## src/rtl/video_timing_pkg.sv

```systemverilog
// Shared timing defaults, pattern encodings and colour-bar palette for the
// video test-pattern source.
package video_timing_pkg;

    // 640x480@60 default raster timing
    localparam int DEF_H_ACTIVE = 640;
    localparam int DEF_H_FP     = 16;
    localparam int DEF_H_SYNC   = 96;
    localparam int DEF_H_BP     = 48;
    localparam int DEF_V_ACTIVE = 480;
    localparam int DEF_V_FP     = 10;
    localparam int DEF_V_SYNC   = 2;
    localparam int DEF_V_BP     = 33;
    localparam int DEF_COORD_W  = 12;

    // pattern_sel encodings
    localparam logic [1:0] PAT_SOLID = 2'd0;
    localparam logic [1:0] PAT_BARS  = 2'd1;
    localparam logic [1:0] PAT_CHECK = 2'd2;
    localparam logic [1:0] PAT_GRAD  = 2'd3;

    // Colour-bar palette, {r,g,b}
    localparam logic [23:0] COL_WHITE   = 24'hFFFFFF;
    localparam logic [23:0] COL_YELLOW  = 24'hFFFF00;
    localparam logic [23:0] COL_CYAN    = 24'h00FFFF;
    localparam logic [23:0] COL_GREEN   = 24'h00FF00;
    localparam logic [23:0] COL_MAGENTA = 24'hFF00FF;
    localparam logic [23:0] COL_RED     = 24'hFF0000;
    localparam logic [23:0] COL_BLUE    = 24'h0000FF;
    localparam logic [23:0] COL_BLACK   = 24'h000000;

    // Map a bar index (left to right) to its colour
    function automatic logic [23:0] bar_colour(input logic [2:0] idx);
        logic [23:0] col;
        case (idx)
            3'd0:    col = COL_WHITE;
            3'd1:    col = COL_YELLOW;
            3'd2:    col = COL_CYAN;
            3'd3:    col = COL_GREEN;
            3'd4:    col = COL_MAGENTA;
            3'd5:    col = COL_RED;
            3'd6:    col = COL_BLUE;
            3'd7:    col = COL_BLACK;
            default: col = COL_BLACK;
        endcase
        return col;
    endfunction

endpackage

```

## src/rtl/video_timing_counter.sv

```systemverilog
// Raster position counters with combinational decode of the current position:
// active-video enable, sync levels and end-of-line / end-of-frame markers.
module video_timing_counter
    import video_timing_pkg::*;
#(
    parameter int   H_ACTIVE = DEF_H_ACTIVE,
    parameter int   H_FP     = DEF_H_FP,
    parameter int   H_SYNC   = DEF_H_SYNC,
    parameter int   H_BP     = DEF_H_BP,
    parameter int   V_ACTIVE = DEF_V_ACTIVE,
    parameter int   V_FP     = DEF_V_FP,
    parameter int   V_SYNC   = DEF_V_SYNC,
    parameter int   V_BP     = DEF_V_BP,
    parameter logic HS_POL   = 1'b1,
    parameter logic VS_POL   = 1'b1,
    parameter int   COORD_W  = DEF_COORD_W
) (
    input  logic               clk_i,
    input  logic               rst_i,
    output logic [COORD_W-1:0] hc_o,
    output logic [COORD_W-1:0] vc_o,
    output logic               de_o,
    output logic               hsync_o,
    output logic               vsync_o,
    output logic               line_end_o,
    output logic               frame_end_o
);

    localparam logic [COORD_W-1:0] ZERO_C     = COORD_W'(0);
    localparam logic [COORD_W-1:0] ONE_C      = COORD_W'(1);
    localparam logic [COORD_W-1:0] H_ACT_C    = COORD_W'(H_ACTIVE);
    localparam logic [COORD_W-1:0] HS_BEG_C   = COORD_W'(H_ACTIVE + H_FP);
    localparam logic [COORD_W-1:0] HS_END_C   = COORD_W'(H_ACTIVE + H_FP + H_SYNC);
    localparam logic [COORD_W-1:0] H_LAST_C   = COORD_W'(H_ACTIVE + H_FP + H_SYNC + H_BP - 1);
    localparam logic [COORD_W-1:0] V_ACT_C    = COORD_W'(V_ACTIVE);
    localparam logic [COORD_W-1:0] VS_BEG_C   = COORD_W'(V_ACTIVE + V_FP);
    localparam logic [COORD_W-1:0] VS_END_C   = COORD_W'(V_ACTIVE + V_FP + V_SYNC);
    localparam logic [COORD_W-1:0] V_LAST_C   = COORD_W'(V_ACTIVE + V_FP + V_SYNC + V_BP - 1);

    logic [COORD_W-1:0] hc_q, hc_d;
    logic [COORD_W-1:0] vc_q, vc_d;

    // Next position: hc wraps each line, vc steps only at end of line
    always_comb begin
        hc_d = hc_q;
        vc_d = vc_q;
        if (hc_q == H_LAST_C) begin
            hc_d = ZERO_C;
            if (vc_q == V_LAST_C) begin
                vc_d = ZERO_C;
            end else begin
                vc_d = vc_q + ONE_C;
            end
        end else begin
            hc_d = hc_q + ONE_C;
        end
    end

    // Position registers, restart at (0,0) on reset
    always_ff @(posedge clk_i) begin
        if (rst_i) begin
            hc_q <= ZERO_C;
            vc_q <= ZERO_C;
        end else begin
            hc_q <= hc_d;
            vc_q <= vc_d;
        end
    end

    // Decode of the current position; the caller registers these
    always_comb begin
        de_o        = (hc_q < H_ACT_C) && (vc_q < V_ACT_C);
        hsync_o     = ((hc_q >= HS_BEG_C) && (hc_q < HS_END_C)) ? HS_POL : ~HS_POL;
        vsync_o     = ((vc_q >= VS_BEG_C) && (vc_q < VS_END_C)) ? VS_POL : ~VS_POL;
        line_end_o  = (hc_q == H_LAST_C);
        frame_end_o = (hc_q == H_LAST_C) && (vc_q == V_LAST_C);
    end

    assign hc_o = hc_q;
    assign vc_o = vc_q;

endmodule

```

## src/rtl/video_pattern_gen.sv

```systemverilog
// Frame-coherent raster timing and test-pattern source. Every output is
// registered from the same counter position, one cycle behind the counters.
module video_pattern_gen
    import video_timing_pkg::*;
#(
    parameter int   H_ACTIVE = DEF_H_ACTIVE,
    parameter int   H_FP     = DEF_H_FP,
    parameter int   H_SYNC   = DEF_H_SYNC,
    parameter int   H_BP     = DEF_H_BP,
    parameter int   V_ACTIVE = DEF_V_ACTIVE,
    parameter int   V_FP     = DEF_V_FP,
    parameter int   V_SYNC   = DEF_V_SYNC,
    parameter int   V_BP     = DEF_V_BP,
    parameter logic HS_POL   = 1'b1,
    parameter logic VS_POL   = 1'b1,
    parameter int   COORD_W  = DEF_COORD_W
) (
    input  logic               pix_clk_i,
    input  logic               rst_i,
    input  logic [1:0]         pattern_sel_i,
    input  logic [23:0]        solid_rgb_i,
    output logic               de_o,
    output logic               hsync_o,
    output logic               vsync_o,
    output logic [COORD_W-1:0] x_o,
    output logic [COORD_W-1:0] y_o,
    output logic [7:0]         r_o,
    output logic [7:0]         g_o,
    output logic [7:0]         b_o,
    output logic               frame_start_o,
    output logic [7:0]         frame_cnt_o
);

    localparam logic [COORD_W-1:0] ZERO_C     = COORD_W'(0);
    localparam logic [COORD_W-1:0] ONE_C      = COORD_W'(1);
    localparam logic [COORD_W-1:0] BAR_LAST_C = COORD_W'(H_ACTIVE / 8 - 1);

    logic [COORD_W-1:0] hc_s, vc_s;
    logic               de_s, hsync_s, vsync_s, line_end_s, frame_end_s;
    logic               frame_start_s;
    logic [23:0]        rgb_s;

    // Pattern state: latched pattern, frame counter, bar sub-counter
    logic [1:0]         pattern_q, pattern_d;
    logic [7:0]         frame_cnt_q, frame_cnt_d;
    logic [COORD_W-1:0] bar_px_q, bar_px_d;
    logic [2:0]         bar_idx_q, bar_idx_d;

    // Output register stage
    logic               de_q, hsync_q, vsync_q, frame_start_q;
    logic [COORD_W-1:0] x_q, y_q;
    logic [23:0]        rgb_q;
    logic [7:0]         frame_cnt_out_q;

    video_timing_counter #(
        .H_ACTIVE (H_ACTIVE), .H_FP (H_FP), .H_SYNC (H_SYNC), .H_BP (H_BP),
        .V_ACTIVE (V_ACTIVE), .V_FP (V_FP), .V_SYNC (V_SYNC), .V_BP (V_BP),
        .HS_POL   (HS_POL),   .VS_POL (VS_POL), .COORD_W (COORD_W)
    ) u_timing (
        .clk_i       (pix_clk_i),
        .rst_i       (rst_i),
        .hc_o        (hc_s),
        .vc_o        (vc_s),
        .de_o        (de_s),
        .hsync_o     (hsync_s),
        .vsync_o     (vsync_s),
        .line_end_o  (line_end_s),
        .frame_end_o (frame_end_s)
    );

    assign frame_start_s = (hc_s == ZERO_C) && (vc_s == ZERO_C);

    // Frame-boundary latching and bar tracking that stays aligned with hc
    always_comb begin
        pattern_d   = pattern_q;
        frame_cnt_d = frame_cnt_q;
        bar_px_d    = bar_px_q;
        bar_idx_d   = bar_idx_q;
        if (frame_end_s) begin
            pattern_d   = pattern_sel_i;
            frame_cnt_d = frame_cnt_q + 8'd1;
        end else begin
            pattern_d   = pattern_q;
            frame_cnt_d = frame_cnt_q;
        end
        if (line_end_s) begin
            bar_px_d  = ZERO_C;
            bar_idx_d = 3'd0;
        end else if (bar_px_q == BAR_LAST_C) begin
            bar_px_d  = ZERO_C;
            bar_idx_d = bar_idx_q + 3'd1;
        end else begin
            bar_px_d  = bar_px_q + ONE_C;
        end
    end

    // Pattern state registers
    always_ff @(posedge pix_clk_i) begin
        if (rst_i) begin
            pattern_q   <= PAT_SOLID;
            frame_cnt_q <= 8'd0;
            bar_px_q    <= ZERO_C;
            bar_idx_q   <= 3'd0;
        end else begin
            pattern_q   <= pattern_d;
            frame_cnt_q <= frame_cnt_d;
            bar_px_q    <= bar_px_d;
            bar_idx_q   <= bar_idx_d;
        end
    end

    // Pixel colour for the current position; blank outside active video
    always_comb begin
        rgb_s = 24'h000000;
        if (de_s) begin
            case (pattern_q)
                PAT_SOLID: rgb_s = solid_rgb_i;
                PAT_BARS:  rgb_s = bar_colour(bar_idx_q);
                PAT_CHECK: rgb_s = (hc_s[5] ^ vc_s[5]) ? COL_BLACK : COL_WHITE;
                PAT_GRAD:  rgb_s = {hc_s[7:0] + frame_cnt_q, vc_s[7:0], 8'h80};
                default:   rgb_s = 24'h000000;
            endcase
        end else begin
            rgb_s = 24'h000000;
        end
    end

    // Output registers, all sampled from the same counter position
    always_ff @(posedge pix_clk_i) begin
        if (rst_i) begin
            de_q            <= 1'b0;
            hsync_q         <= ~HS_POL;
            vsync_q         <= ~VS_POL;
            x_q             <= ZERO_C;
            y_q             <= ZERO_C;
            rgb_q           <= 24'h000000;
            frame_start_q   <= 1'b0;
            frame_cnt_out_q <= 8'd0;
        end else begin
            de_q            <= de_s;
            hsync_q         <= hsync_s;
            vsync_q         <= vsync_s;
            x_q             <= hc_s;
            y_q             <= vc_s;
            rgb_q           <= rgb_s;
            frame_start_q   <= frame_start_s;
            frame_cnt_out_q <= frame_cnt_q;
        end
    end

    assign de_o          = de_q;
    assign hsync_o       = hsync_q;
    assign vsync_o       = vsync_q;
    assign x_o           = x_q;
    assign y_o           = y_q;
    assign r_o           = rgb_q[23:16];
    assign g_o           = rgb_q[15:8];
    assign b_o           = rgb_q[7:0];
    assign frame_start_o = frame_start_q;
    assign frame_cnt_o   = frame_cnt_out_q;

endmodule

```

## config.mk

```make
export PLATFORM = ihp-sg13g2
export DESIGN_NAME = video_pattern_gen
export DESIGN_NICKNAME = d
export VERILOG_FILES = /design/src/rtl/video_timing_pkg.sv /design/src/rtl/video_timing_counter.sv /design/src/rtl/video_pattern_gen.sv
export SDC_FILE = /design/constraint.sdc
export NUM_CORES = 1
export LEC_CHECK = 0
export BUFFER_PORTS_ARGS = -buffer_cell sg13g2_buf_4
export CAP_MARGIN = 25
export CORE_MARGIN = 24
export CORE_UTILIZATION = 40
export DETAILED_ROUTE_END_ITERATION = 6
export GPL_ROUTABILITY_DRIVEN = 0
export PLACE_DENSITY = 0.69
export SLEW_MARGIN = 20
export SYNTH_ARGS = -nofsm -noshare
export SYNTH_HDL_FRONTEND = slang
export SYNTH_HIERARCHICAL = 1
export SYNTH_SLANG_ARGS = --single-unit
export TNS_END_PERCENT = 50
```

## constraint.sdc

```tcl
create_clock -name pix_clk_i -period 3.13 [get_ports pix_clk_i]
set_clock_uncertainty 0.15 [all_clocks]
set_input_delay 0.4695 -clock pix_clk_i [delete_from_list [all_inputs] [get_ports pix_clk_i]]
set_output_delay 0.4695 -clock pix_clk_i [all_outputs]
set_load 0.03 [all_outputs]
```

==> flow_summary.json, run 1 <==
{
  "cp_max_fo": 8,
  "cts.sinks": 112,
  "pin_count": 88,
  "avgSynthCellArea_um2": 18.8,
  "cp_slowest_cell": "and4_1",
  "ctsResizeCount": 0,
  "drt_wl_total_mm": 17.3,
  "hold_viol": 0,
  "drv_fanout": 1,
  "hpwl_mm": 13.9,
  "hold_path_class": "flop to flop",
  "leakagePower_nw": 712,
  "rsz0062_at_grt": "false",
  "ir_worst_vdd_mv": 22.0,
  "cts_made_buffers": 17,
  "wl_metal4_um": 644,
  "track_usage": 0.0610,
  "vias": 3841,
  "ant_nets": 0,
  "worst-path-buf-inv": 0,
  "wirelength_metal2_mm": 9.53,
  "yosys_warnings": 4,
  "tap_cells": 0,
  "insertion_delay_ns": 0.30,
  "failed_checks": "fanout limit",
  "grt.overflow.total": 0,
  "slew_violations": 0,
  "start_util": 0.411,
  "core-area_um2": 22200,
  "tightest_slew_ns": 0.426,
  "ys_seq_area_frac": 0.601,
  "path_class": "flop to flop",
  "crit_family": "simple AND/OR/NAND/NOR gates",
  "placed_area_um2": 11300,
  "drc": 0,
  "status": "finished with violations",
  "synth_top_area_frac": 0.601,
  "setup_tns_ns": 0,
  "worstPathCellList": "and4_1 > and4_1 > and4_1 > nand3_1 > nor2_1 > nand4_1 > nor2_1 > xnor2_1 > nor2_1",
  "fin_util": 0.541,
  "postCtsHoldBufs": 0,
  "die_y_um": 199,
  "fin_area_um2": 12000,
  "ys.flop_type": "dfrbpq_1",
  "n_antenna_cell": 0,
  "p_per_area_nw_per_um2": 269,
  "antenna_found_initial": 0,
  "root_buffer": "buf_8",
  "grt_pass1_vias": 3984,
  "grt_max_degree": 17,
  "synth.area.top_cells": "dfrbpq_1 60%, nor2_1 5.0%, xnor2_1 4.8%, xor2_1 4.3%, nor2b_1 3.7%",
  "clk_path_buf_depth": 2,
  "synth_seq_cells": 112,
  "nNetsFinal": 743,
  "drive_above_1_share": 0.149,
  "cts_max_level": 4,
  "first_iter_violations": 181,
  "netlist_area_um2": 9130,
  "ys_top_cells_by_count": "112 x dfrbpq_1, 63 x nor2_1, 37 x nor2b_1",
  "finalCritPeriodShare": 0.636,
  "regToRegSetupSlack_ns": 1.14,
  "endpoint_kind": "flop",
  "cts_tree": "built",
  "io_buffers": 87,
  "critPathRequiredTime_ns": 3.16,
  "metal3WireLength_mm": 7.10,
  "slew_headroom": 0.830,
  "syn2layout_area_growth_pct": 31.7,
  "grt_pass1_wl_mm": 27.0,
  "dieWidth_um": 199,
  "rows": 39,
  "fmaxAchievable_mhz": 502,
  "cp-start-kind": "flop",
  "synth.most_common_cell": "dfrbpq_1",
  "die_area_um2": 39600,
  "max_stage_delay_ns": 0.26,
  "whs_ns": 0.164,
  "max-cap-violations": 0,
  "via_per_inst": 5.39,
  "finalCriticalPeriod_ns": 1.99,
  "postCtsSetupBuffers": 0,
  "synthCells": 486,
  "synth_top_area_cell": "dfrbpq_1",
  "cp.arrival_ns": 2.02,
  "firstDrtPassIters": 5,
  "synth.distinct_cells": 29,
  "setup_viol": 0,
  "wl_per_cell_um": 24.3,
  "clkSlewWorstSetupHoldPaths_ns": 0.03
}
## power breakdown
group,switching [mW],internal [mW]
clock network,0.384,0.765
registers,0.00740,1.96
logic,0.0737,0.0518
total,0.465,2.77
## cells in the final DEF (no fill, tap or decap)
cell type	netlist	layout
a21o_1	3	3
a21oi_1	31	31
a221oi_1	3	3
a22oi_1	13	13
and2_1	11	11
and3_1	8	8
and4_1	7	7
buf_1	15	32
buf_16	0	16
buf_4	1	87
buf_8	0	1
dfrbpq_1	112	112
inv_1	10	10
nand2_1	30	30
nand2b_1	9	9
nand3_1	16	16
nand3b_1	1	1
nand4_1	11	11
nor2_1	63	63
nor2_2	1	1
nor2b_1	37	37
nor3_1	11	11
nor3_2	1	1
nor4_1	10	10
o21ai_1	14	14
or2_1	5	5
or4_1	1	1
tiehi	2	112
xnor2_1	30	30
xor2_1	27	27
## registers in the layout, summed over array words and instances, names as in the netlist, named ones only
register	cells
rgb_q	24
frame_cnt_q	8
pattern_q	2
frame_cnt_o	8
x_o	12
hsync_o	1
u_timing/vc_o	12
bar_px_q	12
u_timing/hc_o	12
frame_start_o	1
de_o	1
y_o	12
vsync_o	1
bar_idx_q	3
## cell type report
class                           instances  area (µm²)
Sequential cell                       112        5490
Fill cell                            1200       10200
Tie cell                              112         813
Timing Repair Buffer                  119        1500
Multi-Input combinational cell        343        3430
Clock buffer                           17         749
Inverter                               10        54.4
## cells by family (layout without fill, tap and decap cells)
logic type,after synthesis,count (layout),synth area share
and+or+nand+nor,222,222,0.216
DFF,112,112,0.601
AOI/OAI and AO/OA,64,64,0.0691
xor gates and xnor gates,57,57,0.0906
buffers and inverters,29,146,0.0224
other,2,112,0.00159
## final timing paths
check                                                   end  cells after the start                         from
worst max-delay path            frame_cnt_q[7]$_SDFFE_PP0P_                      9  u_timing/hc_o[1]$_SDFF_PP0_
worst min-delay path                 bar_px_q[0]$_SDFF_PP0_                      1       bar_px_q[0]$_SDFF_PP0_
worst max register to register  frame_cnt_q[7]$_SDFFE_PP0P_                      9  u_timing/hc_o[1]$_SDFF_PP0_
worst min register to register       bar_px_q[0]$_SDFF_PP0_                      1       bar_px_q[0]$_SDFF_PP0_
## worst reg2reg max path: stages (launching register included)
cell and delay [ns]:
dfrbpq_1 0.23, and4_1 0.26, and4_1 0.19, and4_1 0.26, nand3_1 0.14, nor2_1 0.19, nand4_1 0.20, nor2_1 0.11
xnor2_1 0.11, nor2_1 0.04
## metal layers
metal   track usage  part of all wire  vias to the layer above
Metal1            -                 -                     2079
Metal2        0.161              0.55                     1665
Metal3       0.0893              0.41                       95
Metal4      0.00124             0.037                        2
Metal5            0            0.0011                        -
## metrics by stage
| stage | cells | total power [mW] | setup WS [ns] |
|---|---|---|---|
| 6_report | 713 | 3.24 | 1.14 |
| 5_1_grt | 713 | 3.33 | 0.999 |
| 4_1_cts | 713 | 3.27 | 1.14 |
| 3_5_place_dp | 696 | 2.11 | 1.16 |
| 3_3_place_gp | 696 | 2.11 | 1.23 |
| 2_1_floorplan | 596 | 2.05 | 1.28 |
Note: power is estimated with default switching activity, not from simulation.
==> run 2, diff against run 1 <==
clock period = 2 ns   (was 3.13 ns; I/O delays follow)
==> run 2 against run 1 <==
Net effect: critical path depth unchanged; setup slack worse by 0.98 ns; critical path type unchanged; largest cell class unchanged; the flow still finishes with violations (fanout limit); hold slack worse by 0.13 ns; first-iteration DRC count up 19%; power up 56%.
==> flow_summary.json, run 2 (same netlist as run 1, synthesis figures left out) <==
{
  "wl_per_cell_um": 24.4,
  "first_iter_violations": 216,
  "status": "finished with violations",
  "grt_max_degree": 17,
  "syn2layout_area_growth_pct": 32.5,
  "metal3WireLength_mm": 7.02,
  "die_area_um2": 39600,
  "hpwl_mm": 14.1,
  "failed_checks": "fanout limit",
  "antenna_found_initial": 0,
  "cts_made_buffers": 17,
  "track_usage": 0.0605,
  "io_buffers": 87,
  "vias": 3940,
  "finalCriticalPeriod_ns": 1.84,
  "cp-start-kind": "flop",
  "min_from": "solid_rgb_i[6]",
  "p_per_area_nw_per_um2": 418,
  "placed_area_um2": 11300,
  "postCtsSetupBuffers": 0,
  "start_util": 0.411,
  "core-area_um2": 22200,
  "rows": 39,
  "hold_path_class": "primary input to flop",
  "drv_fanout": 1,
  "tap_cells": 0,
  "grt.overflow.total": 0,
  "pin_count": 88,
  "setup_tns_ns": 0,
  "slew_violations": 0,
  "r2r_end": "frame_cnt_q[7]$_SDFFE_PP0P_",
  "cp_max_fo": 6,
  "fillerInstances": 1226,
  "clkSlewWorstSetupHoldPaths_ns": 0.03,
  "clk_path_buf_depth": 2,
  "multiInputGateArea_um2": 3430,
  "drc": 0,
  "wl_metal4_um": 866,
  "finalCritPeriodShare": 0.921,
  "die_y_um": 199,
  "root_buffer": "buf_8",
  "largest_register_ffs": 24,
  "slew_headroom": 0.843,
  "cts.sinks": 112,
  "critPathRequiredTime_ns": 2.02,
  "via_per_inst": 5.46,
  "regToRegSetupSlack_ns": 0.16,
  "drt_wl_total_mm": 17.6,
  "hold_depth": 3,
  "p_total_mw": 5.06,
  "ant_nets": 0,
  "grt_pass1_wl_mm": 27.0,
  "insertion_delay_ns": 0.30,
  "seq_area_um2": 5490,
  "dieWidth_um": 199,
  "largest_register": "rgb_q",
  "max-cap-violations": 0,
  "cts_max_level": 4,
  "rsz0062_at_grt": "false",
  "rr_worst_depth": 9,
  "nNetsFinal": 751,
  "fin_area_um2": 12100,
  "ir_worst_vdd_mv": 6.44,
  "fmaxAchievable_mhz": 543,
  "tightest_slew_ns": 0.394,
  "whs_ns": 0.0320,
  "layout_common_cells": "112 x dfrbpq_1, 112 x tiehi, 87 x buf_4",
  "wirelength_metal2_mm": 9.66,
  "grt_pass1_vias": 3962,
  "cts_tree": "built",
  "leakagePower_nw": 702,
  "setup_viol": 0,
  "drive_above_1_share": 0.148,
  "n_antenna_cell": 0,
  "worstHoldEndpoint": "rgb_q[6]$_SDFF_PP0_",
  "path_class": "flop to flop",
  "cp.arrival_ns": 1.87,
  "hold_viol": 0,
  "firstDrtPassIters": 4,
  "top_layer_used": "Metal5",
  "endpoint_kind": "flop",
  "timing.rr.start": "u_timing/hc_o[3]$_SDFF_PP0_"
}
## run 2: cell types whose count changed in the layout (fill, tap and decap cells not counted), sizes merged
cell,previous run,this run
buf,136,142
dlygate4sd3,0,2
## run 2: worst max-delay path by stage
stage	depth (start not counted)	slack [ns]	endpoint	start
after CTS	9	0.12	frame_cnt_q[7]$_SDFFE_PP0P_	u_timing/hc_o[3]$_SDFF_PP0_
after global routing	9	0.01	frame_cnt_q[7]$_SDFFE_PP0P_	u_timing/hc_o[3]$_SDFF_PP0_
after detailed placement	9	0.13	frame_cnt_q[7]$_SDFFE_PP0P_	u_timing/hc_o[3]$_SDFF_PP0_
after floorplan	10	0.15	frame_cnt_q[7]$_SDFFE_PP0P_	u_timing/hc_o[1]$_SDFF_PP0_
final	9	0.16	frame_cnt_q[7]$_SDFFE_PP0P_	u_timing/hc_o[3]$_SDFF_PP0_
after global placement	9	0.21	frame_cnt_q[7]$_SDFFE_PP0P_	u_timing/hc_o[3]$_SDFF_PP0_
## run 2: cell type report
type                       instances  share of cell area
sequential                       112               0.453
tie                              112              0.0671
inverter                          10             0.00450
multi-input combinational        343               0.283
clock buffer                      17              0.0619
timing repair buffer             127               0.130
## run 2: critical path: stages (launching register included)
cell and delay (ns):
dfrbpq_1 0.23, and4_1 0.28, and4_1 0.19, and4_1 0.17, nand3_1 0.13, nor2_2 0.13, nand4_1 0.18, nor2_1 0.11
xnor2_1 0.11, nor2_1 0.05
## run 2: stage by stage
step	utilization	std cells	worst slack (ns)
floorplan	-	596	0.150
global placement	0.509	702	0.212
detailed placement	0.509	702	0.130
CTS	0.544	720	0.120
global route	0.545	721	0.0122
finish	0.545	721	0.158
## run 2: what timing repair did
item | 4_1_cts | 5_1_grt
endpoints found under the setup margin | 0 | 1
hold buffers | 1 | 1
hold endpoints to repair | 1 | 1
resized for setup | 0 | 1
## run 2: where the power goes
group | switching, mW | internal (mW)
combinational | 0.116 | 0.0832
sequential | 0.0119 | 3.06
clock | 0.591 | 1.20
total | 0.720 | 4.34
## run 2: metal layers
layer   vias to the layer above  track usage
Metal4                        3      0.00158
Metal1                     2091            -
Metal3                      113       0.0891
Metal2                     1733        0.159
Metal5                        -            0
==> run 3, diff against run 2 <==
MAX_ROUTING_LAYER = Metal4   (was not set)
==> run 3 against run 2 <==
Net effect: the run still ends with fanout limit unresolved; count of clock-buffer cells in the layout did not move; combinational power about the same; cell area stayed put; utilization unchanged; setup slack better by 0.0061 ns; critical path depth unchanged; clock power hardly changed; flip-flop and latch count did not move; largest cell class unchanged.
==> flow_summary.json, run 3 (same netlist as run 1, synthesis figures left out) <==
{
  "status": "finished with violations",
  "failed_checks": "fanout limit",
  "pin_count": 88,
  "firstDrtPassIters": 4,
  "cts_made_buffers": 17,
  "hpwl_mm": 14.1,
  "drv_fanout": 1,
  "nNetsFinal": 751,
  "setup_viol": 0,
  "fin_util": 0.545,
  "multiInputGateArea_um2": 3430,
  "cts_tree": "built",
  "wl_per_cell_um": 24.3,
  "dieWidth_um": 199,
  "tightest_slew_ns": 0.390,
  "rows": 39,
  "wirelength_metal2_mm": 9.71,
  "clkSlewWorstSetupHoldPaths_ns": 0.03,
  "syn2layout_area_growth_pct": 32.5,
  "crit_path_frequent_cell": "and4_1",
  "slew_violations": 0,
  "largest_register_ffs": 24,
  "antenna_found_initial": 0,
  "fillerInstances": 1226,
  "root_buffer": "buf_8",
  "first_iter_violations": 203,
  "drive_above_1_share": 0.148,
  "setup_tns_ns": 0,
  "start_util": 0.411,
  "path_class": "flop to flop",
  "finalCriticalPeriod_ns": 1.84,
  "cp_slowest_cell": "and4_1",
  "seq_area_um2": 5490,
  "die_area_um2": 39600,
  "clk_path_buf_depth": 2,
  "insertion_delay_ns": 0.30,
  "leakagePower_nw": 702,
  "ir_worst_vdd_mv": 6.43,
  "wl_metal4_um": 713,
  "cts.sinks": 112,
  "fin_cells": 721,
  "whs_ns": 0.0358,
  "ant_nets": 0,
  "slew_headroom": 0.844,
  "track_usage": 0.0836,
  "drc": 0,
  "largest_register": "rgb_q",
  "core-area_um2": 22200,
  "p_per_area_nw_per_um2": 418,
  "grt_pass1_wl_mm": 27.1,
  "critPathRequiredTime_ns": 2.02,
  "dp.cells": 702,
  "via_per_inst": 5.44,
  "drt_wl_total_mm": 17.5,
  "metal3WireLength_mm": 7.07,
  "grt_max_degree": 17,
  "hold_path_class": "primary input to flop",
  "cp-start-kind": "flop",
  "layout_common_cells": "112 x dfrbpq_1, 112 x tiehi, 87 x buf_4",
  "die_y_um": 199,
  "vias": 3921,
  "grt.overflow.total": 0,
  "worstPathCellList": "and4_1 > and4_1 > and4_1 > nand3_1 > nor2_2 > nand4_1 > nor2_1 > xnor2_1 > nor2_1",
  "hold_viol": 0,
  "tap_cells": 0,
  "max-cap-violations": 0,
  "rsz0062_at_grt": "false",
  "grt_pass1_vias": 4005,
  "io_buffers": 87,
  "cp_max_fo": 6,
  "cts_max_level": 4,
  "fmaxAchievable_mhz": 545,
  "finalCritPeriodShare": 0.918,
  "cp.arrival_ns": 1.86,
  "max_stage_delay_ns": 0.27,
  "n_antenna_cell": 0,
  "p_total_mw": 5.06,
  "endpoint_kind": "flop"
}
[run 3: critical path: cells and delay by family (launching register included)]
| kind | cells | cell delay [ns] |
|---|---|---|
| xor gates and xnor gates | 1 | 0.11 |
| DFF | 1 | 0.23 |
| and+or+nand+nor | 8 | 1.24 |
[run 3: area by class of cell]
class,count,share of cell area
clock buffers,17,0.0619
tie cells,112,0.0671
repair buffers,127,0.130
inverters,10,0.00450
flip-flops and latches,112,0.453
multi-input cells,343,0.283
[run 3: where the power goes]
group          switching (mW)  internal [mW]
sequential             0.0118           3.06
combinational           0.116         0.0832
clock                   0.588           1.20
total                   0.716           4.34
[run 3: timing repair]
| item | in CTS | in global routing |
|---|---|---|
| endpoints found under the hold margin | 1 | 1 |
| setup buffers | 0 | 0 |
| gates resized for setup | 0 | 1 |
| hold buffers | 1 | 1 |
| endpoints found under the setup margin | 0 | 1 |
[run 3: final timing paths]
| path | start | endpoint | slack, ns | cells past startpoint |
|---|---|---|---|---|
| worst min-delay path | solid_rgb_i[6] | rgb_q[6]$_SDFF_PP0_ | 0.04 | 3 |
| worst max-delay path | u_timing/hc_o[3]$_SDFF_PP0_ | frame_cnt_q[7]$_SDFFE_PP0P_ | 0.16 | 9 |
| worst min register to register | bar_px_q[0]$_SDFF_PP0_ | bar_px_q[0]$_SDFF_PP0_ | 0.17 | 1 |
| worst max register to register | u_timing/hc_o[3]$_SDFF_PP0_ | frame_cnt_q[7]$_SDFFE_PP0P_ | 0.16 | 9 |
[run 3: per-layer routing]
metal	vias up	part of all wire	GRT usage
Metal5	-	0	-
Metal4	0	0.041	0.00135
Metal3	115	0.40	0.0896
Metal2	1719	0.56	0.158
Metal1	2087	-	-
[run 3: per-stage QoR]
stage / cell area (µm²) / worst slack [ns]
after floorplan: 9930 / 0.150
after global placement: 11300 / 0.212
after detailed placement: 11300 / 0.130
after CTS: 12100 / 0.120
after global routing: 12100 / 0.0104
final: 12100 / 0.164
